$ cat config.mk
export PLATFORM = asap7
export DESIGN_NAME = vpipe_stall_ctrl_flat
export DESIGN_NICKNAME = d
export VERILOG_FILES = /design/src/rtl/vpipe_stall_ctrl_if.sv /design/src/rtl/vpipe_stall_ctrl.sv /design/src/flat_wrapper.sv
export SDC_FILE = /design/constraint.sdc
export NUM_CORES = 1
export LEC_CHECK = 0
export BUFFER_PORTS_ARGS = -buffer_cell BUFx2_ASAP7_75t_R
export CAP_MARGIN = 20
export CORE_UTILIZATION = 55
export CORNER = WC
export CTS_BUF_LIST = BUFx8_ASAP7_75t_R
export CTS_CLUSTER_SIZE = 28
export DETAILED_ROUTE_END_ITERATION = 12
export HOLD_SLACK_MARGIN = 3.0
export PLACE_DENSITY = 0.9
export SYNTH_ARGS = -nofsm -noshare
export SYNTH_HDL_FRONTEND = slang
export SYNTH_SLANG_ARGS = --single-unit
$ cat constraint.sdc
# times in ps, capacitances in fF
create_clock -name clk -period 1090 [get_ports clk]
set_input_delay 218 -clock clk [delete_from_list [all_inputs] [get_ports clk]]
set_output_delay 218 -clock clk [all_outputs]
set_load 0.5 [all_outputs]
$ cat src/rtl/vpipe_stall_ctrl_if.sv
// Pipeline control bundle shared between the stall controller and the
// delay lines / issue logic it serves. The issue side (master) presents
// stall, flush and new-instruction requests; the controller (slave)
// answers with the per-register enable, clear and occupancy vectors.
interface vpipe_stall_ctrl_if #(
  parameter int NUMSTAGES = 32
);
  logic [NUMSTAGES-1:0] internal_stall;
  logic [NUMSTAGES-1:0] squash_req;
  logic                 in_valid;
  logic                 in_ready;
  logic [NUMSTAGES-1:0] en;
  logic [NUMSTAGES-1:0] squash;
  logic [NUMSTAGES-1:0] valid;

  modport master (
    output internal_stall,
    output squash_req,
    output in_valid,
    input  in_ready,
    input  en,
    input  squash,
    input  valid
  );

  modport slave (
    input  internal_stall,
    input  squash_req,
    input  in_valid,
    output in_ready,
    output en,
    output squash,
    output valid
  );
endinterface

$ cat src/rtl/vpipe_stall_ctrl.sv
// Vector pipeline stall controller. Turns per-stage stall and flush
// requests into the hold / advance / bubble pattern for every delay line
// in the lane, tracks which pipe registers hold a live instruction, gates
// intake at stage 0, runs a drain sequence on request and counts the
// cycles in which stage 0 could not advance.
module vpipe_stall_ctrl #(
  parameter int NUMSTAGES = 32,
  parameter int CNTW      = 16
) (
  input  logic               clk,
  input  logic               reset,
  vpipe_stall_ctrl_if.slave  pipe,
  input  logic               drain_req,
  output logic               drained,
  output logic [CNTW-1:0]    stall_cycles,
  input  logic               stall_clr
);

  localparam logic [1:0] ST_RUN   = 2'd0;
  localparam logic [1:0] ST_DRAIN = 2'd1;
  localparam logic [1:0] ST_DONE  = 2'd2;

  logic [NUMSTAGES-1:0] stalled;
  logic [NUMSTAGES-1:0] flush;
  logic [NUMSTAGES-1:0] en_c;
  logic [NUMSTAGES-1:0] squash_c;
  logic [NUMSTAGES-1:0] shift_in;
  logic                 in_ready_c;
  logic                 accept;

  logic [NUMSTAGES-1:0] valid_q, valid_d;
  logic [1:0]           state_q, state_d;
  logic [CNTW-1:0]      stall_cycles_q, stall_cycles_d;

  // A register is stalled when it or anything downstream of it is stuck;
  // a register is flushed when a flush resolves at it or further down.
  always_comb begin
    stalled = '0;
    flush   = '0;
    for (int i = 0; i < NUMSTAGES; i++) begin
      stalled[i] = |(pipe.internal_stall >> i);
      flush[i]   = |(pipe.squash_req >> i);
    end
  end

  // Per-register enables and clears; reset forces every register to clear
  // and blocks intake so the delay lines empty alongside the occupancy map.
  always_comb begin
    in_ready_c = ~stalled[0] & (state_q == ST_RUN) & ~flush[0] & ~reset;
    accept     = pipe.in_valid & in_ready_c;
    en_c       = ~stalled;
    squash_c   = '0;
    squash_c[0] = flush[0] | (~stalled[0] & ~accept);
    for (int i = 1; i < NUMSTAGES; i++) begin
      squash_c[i] = flush[i] | (stalled[i-1] & ~stalled[i]);
    end
    if (reset) begin
      en_c     = '0;
      squash_c = '1;
    end
  end

  assign pipe.en       = en_c;
  assign pipe.squash   = squash_c;
  assign pipe.in_ready = in_ready_c;
  assign pipe.valid    = valid_q;

  // Occupancy follows the same load/clear decisions as the delay lines:
  // a clear wins, otherwise an enabled register takes its upstream neighbour
  // (or the accepted instruction at stage 0), otherwise it holds.
  always_comb begin
    shift_in = {valid_q[NUMSTAGES-2:0], accept};
    valid_d  = ~squash_c & ((en_c & shift_in) | (~en_c & valid_q));
  end

  // Drain sequencing: stop intake, wait for the registered occupancy to
  // reach empty, then report drained until the request is withdrawn.
  always_comb begin
    state_d = state_q;
    case (state_q)
      ST_RUN:   if (drain_req)         state_d = ST_DRAIN;
      ST_DRAIN: if (valid_q == '0)     state_d = ST_DONE;
      ST_DONE:  if (!drain_req)        state_d = ST_RUN;
      default:                         state_d = ST_RUN;
    endcase
  end

  assign drained = (state_q == ST_DONE);

  // Saturating count of cycles where stage 0 was held; clear beats count.
  always_comb begin
    stall_cycles_d = stall_cycles_q;
    if (stall_clr) begin
      stall_cycles_d = '0;
    end else if (stalled[0] && (stall_cycles_q != '1)) begin
      stall_cycles_d = stall_cycles_q + 1'b1;
    end
  end

  assign stall_cycles = stall_cycles_q;

  // State registers with synchronous reset.
  always_ff @(posedge clk) begin
    if (reset) begin
      valid_q        <= '0;
      state_q        <= ST_RUN;
      stall_cycles_q <= '0;
    end else begin
      valid_q        <= valid_d;
      state_q        <= state_d;
      stall_cycles_q <= stall_cycles_d;
    end
  end

endmodule

$ cat src/flat_wrapper.sv
// flat-port wrapper written by rule: the top's interface ports become plain ports
module vpipe_stall_ctrl_flat 
#(
  parameter int NUMSTAGES = 32,
  parameter int CNTW      = 16
)
  (clk, reset, drain_req, drained, stall_cycles, stall_clr, pipe_internal_stall, pipe_squash_req, pipe_in_valid, pipe_in_ready, pipe_en, pipe_squash, pipe_valid);
  vpipe_stall_ctrl_if #(.NUMSTAGES(NUMSTAGES)) pipe_i ();
  input  logic clk;
  input  logic reset;
  input  logic drain_req;
  output logic drained;
  output logic [CNTW-1:0] stall_cycles;
  input  logic stall_clr;
  input wire logic [$bits(pipe_i.internal_stall)-1:0] pipe_internal_stall;
  input wire logic [$bits(pipe_i.squash_req)-1:0] pipe_squash_req;
  input wire logic [$bits(pipe_i.in_valid)-1:0] pipe_in_valid;
  output wire logic [$bits(pipe_i.in_ready)-1:0] pipe_in_ready;
  output wire logic [$bits(pipe_i.en)-1:0] pipe_en;
  output wire logic [$bits(pipe_i.squash)-1:0] pipe_squash;
  output wire logic [$bits(pipe_i.valid)-1:0] pipe_valid;
  assign pipe_i.internal_stall = pipe_internal_stall;
  assign pipe_i.squash_req = pipe_squash_req;
  assign pipe_i.in_valid = pipe_in_valid;
  assign pipe_in_ready = pipe_i.in_ready;
  assign pipe_en = pipe_i.en;
  assign pipe_squash = pipe_i.squash;
  assign pipe_valid = pipe_i.valid;
  vpipe_stall_ctrl #(.NUMSTAGES(NUMSTAGES), .CNTW(CNTW)) u_core (.clk(clk), .reset(reset), .pipe(pipe_i), .drain_req(drain_req), .drained(drained), .stall_cycles(stall_cycles), .stall_clr(stall_clr));
endmodule
==> metrics.txt <==
number of I/O pins=183; first-pass GRT wire length=approximately 2200 µm; max-slew violation total from the final report=0; arrival time of the worst setup path=728 ps; reg2reg start=u_core.stall_cycles[0]; final standard cell utilization of the core=70.9%; number of global-route vias before repair=around 4,800; Max-Cap Viols=0; Worst setup SP type=primary input; Post-CTS Repair Setup Buffers=0; Period minus WS final=946 ps; most common library cell in the layout ignoring fill and taps=BUFx2_ASAP7_75t_R; final period utilization=about 87%; total number of placement rows=36; placer congestion estimate=0.594; post-synthesis compound-gate area fraction=18.3%; Worst path slowest cell=OR4x1_ASAP7_75t_R; top library cells by usage in the layout, fill and taps aside=BUFx2_ASAP7_75t_R, INVx1_ASAP7_75t_R, DFFHQNx1_ASAP7_75t_R, NOR2x1_ASAP7_75t_R, OR3x1_ASAP7_75t_R; count of state elements after synthesis=50; die outline area=142 µm²; slew at the pin closest to its max-slew limit=264 ps; maximum number of pins on one net before global-route repair=23; RSZ-0062 raised after global routing=false; CP Capture Point=pipe_en[8]; post-synthesis adder-cell area fraction=0%; maximum count of clock buffers along a single path=2; delay of the slowest cell on the worst path=157 ps; required time of the worst setup path=872 ps; Crit Path Category=in -> out; clock insertion delay at the later pin of the skew report=between 70 and 80 ps; final hold violation count=0; top fanout value on the critical path=21; fraction of final layout cells sized beyond drive strength 1=between 40% and 50%; TritonCTS buffer count=5; Initial Utilization=between 50% and 60%; count of different cell masters after synthesis=28; remaining max-slew budget at the tightest pin=between 10% and 20%; kind of end point of the critical path=primary output; cell types occupying the most area after synthesis=DFFHQNx1_ASAP7_75t_R, NOR2x1_ASAP7_75t_R, INVx1_ASAP7_75t_R, AOI211x1_ASAP7_75t_R, OR3x1_ASAP7_75t_R; mean area per synthesized cell=0.109 µm²; R2R cell count=5; GRT Resource Usage Total=11.9%; port bufs=182; crit-path cells=BUFx2 -> OR5x1 -> OR4x1 -> BUFx2 -> OR3x1 -> NOR2x1 -> BUFx2; routed wirelength normalized by instance count=1.99 µm; final wirelength=1430 µm; Most common cell on crit path=BUFx2_ASAP7_75t_R; number of instances resized during post-cts repair=0; combinational family with the most area after synthesis=simple AND/OR/NAND/NOR gates; clock tree from TritonCTS=built; synthesized-area fraction occupied by xor and xnor cells=less than 1%; Critical path origin=pipe_internal_stall[30]; horizontal die dimension=roughly 12 µm; areal power density over the cells=1260 nW/µm²; CTS root buffer=BUFx8_ASAP7_75t_R; final net count=715; post-detailed-placement cell area=66.3 µm²; simple-gate share of the synthesized area=40.0%; instance count of the mapped netlist=~490; vias per cell=around 7; Final Instance Area=67.7 µm²; initial detailed-routing violation count=113; total via count after detailed routing=5,170; f_max=1060 MHz; Sinks on Clock Net=50; area fraction of the dominant cell type after synthesis=27.0%; total half-perimeter wirelength after legalization and detailed placement=1200 µm; number of buffer and inverter stages on the critical path=3; number of warnings printed during yosys synthesis=1; clock-pin transition on the worst setup and hold timing paths=32 ps; GRT overflow=0; minimum setup slack among reg-to-reg paths=659 ps; final sum of negative setup slack=0 ps; leakage=930 nW; post-synthesis instance area=between 50 and 60 µm²; Post-Synthesis Net Count=563; destination of the worst register-to-register timing path=u_core.stall_cycles[2]; Fill cells=513; IR drop worst, VDD=roughly 650 µV; library cell occupying the most area in the post-synthesis netlist=DFFHQNx1_ASAP7_75t_R; outcome=completed; # setup viols final=0; count of antenna-violating nets left after detailed routing=0; share of the yosys chip area belonging to registers=between 20% and 30%; Async SR Flop Fraction=0%; hold bufs inserted after CTS=0; total number of H-tree levels=2; stages on the worst setup path=7; worst min-delay path category=reg -> reg; number of remaining DRC errors=0; ys flop type=DFFHQNx1_ASAP7_75t_R; Die Span Y=11.9 µm; DRT Pass-1 Iters=4; Area Overhead vs Synth=25.5%; number of antenna cells inserted=0; CP delay by family, top=simple AND/OR/NAND/NOR gates; Core Footprint=95.5 µm²; maximum clock skew at final layout=between 5 and 6 ps
## Yosys cell counts (9+ instances only)
cell type / instances
DFFHQNx1_ASAP7_75t_R: 50
OR5x1_ASAP7_75t_R: 17
OR4x1_ASAP7_75t_R: 31
NOR2x1_ASAP7_75t_R: 48
AO21x1_ASAP7_75t_R: 28
AOI211x1_ASAP7_75t_R: 20
AND3x1_ASAP7_75t_R: 15
OA211x2_ASAP7_75t_R: 14
AND2x2_ASAP7_75t_R: 19
INVx1_ASAP7_75t_R: 94
AND4x1_ASAP7_75t_R: 11
BUFx2_ASAP7_75t_R: 34
NAND2x1_ASAP7_75t_R: 9
OR3x1_ASAP7_75t_R: 40
OR2x2_ASAP7_75t_R: 24
## routing by layer
| metal | global-route usage [%] | wire, µm | vias to the layer above |
|---|---|---|---|
| M4 | 4.42 | 199 | 111 |
| M6 | 0 | 0 | 0 |
| M3 | 23.4 | 640 | 449 |
| M2 | 26.2 | 491 | 2636 |
| M1 | - | - | 1974 |
| M5 | 4.31 | 103 | 0 |
| M7 | 0 | 0 | - |
## registers in the layout, summed over array words and instances (netlist names)
name,flops
u_core.pipe.valid,32
u_core.stall_cycles,16
u_core.state_q,2
## worst min path at each step
stage | start | to | slack (ps) | cells past startpoint
3_5_place_dp | u_core.stall_cycles[8] | u_core.stall_cycles[8] | 86 | 1
5_1_grt | u_core.stall_cycles[8] | u_core.stall_cycles[8] | 92 | 1
3_3_place_gp | u_core.stall_cycles[8] | u_core.stall_cycles[8] | 83 | 1
6_report | u_core.stall_cycles[8] | u_core.stall_cycles[8] | 87 | 1
4_1_cts | u_core.stall_cycles[8] | u_core.stall_cycles[8] | 86 | 1
2_1_floorplan | u_core.stall_cycles[8] | u_core.stall_cycles[8] | 80 | 1
## where the power goes
part	internal (mW)	switching (mW)	total (mW)
clock network	0.0140	0.0167	0.0307
registers	0.0430	0.000326	0.0435
logic	0.00496	0.00543	0.0112
total	0.0620	0.0225	0.0853
## worst register-to-register path: stages (launching register included)
cell and delay (ps):
DFFHQNx1_ASAP7_75t_R 102, OR5x1_ASAP7_75t_R 87, OR5x1_ASAP7_75t_R 80, OA211x2_ASAP7_75t_R 71
XNOR2x2_ASAP7_75t_R 48, AND2x2_ASAP7_75t_R 28
## through the flow
step,power (mW),instances,hold WS [ps],setup slack [ps]
2_1_floorplan,0.0501,494,79.7,274
4_1_cts,0.0854,719,86.5,149
6_report,0.0853,719,87.0,144
3_5_place_dp,0.0561,711,86.1,148
5_1_grt,0.0872,719,91.9,127
3_3_place_gp,0.0560,711,82.5,160
## area by class of cell
class                   count  area, µm²  share of cell area, %
inverters                  95       4.17                   6.16
clock inverters             3      0.554                  0.818
well taps                  72       2.10                   3.10
multi-input cells         309       31.9                   47.2
clock buffers               5      0.875                   1.29
flip-flops and latches     50       14.6                   21.5
repair buffers            185       13.5                   19.9
## logic make-up after synthesis
| logic type | after synthesis |
|---|---|
| and+or+nand+nor | 225 |
| buffers and inverters | 135 |
| AOI/OAI and AO/OA | 81 |
| DFF | 50 |
| xor gates and xnor gates | 3 |
Note: power is estimated with default switching activity, not from simulation.
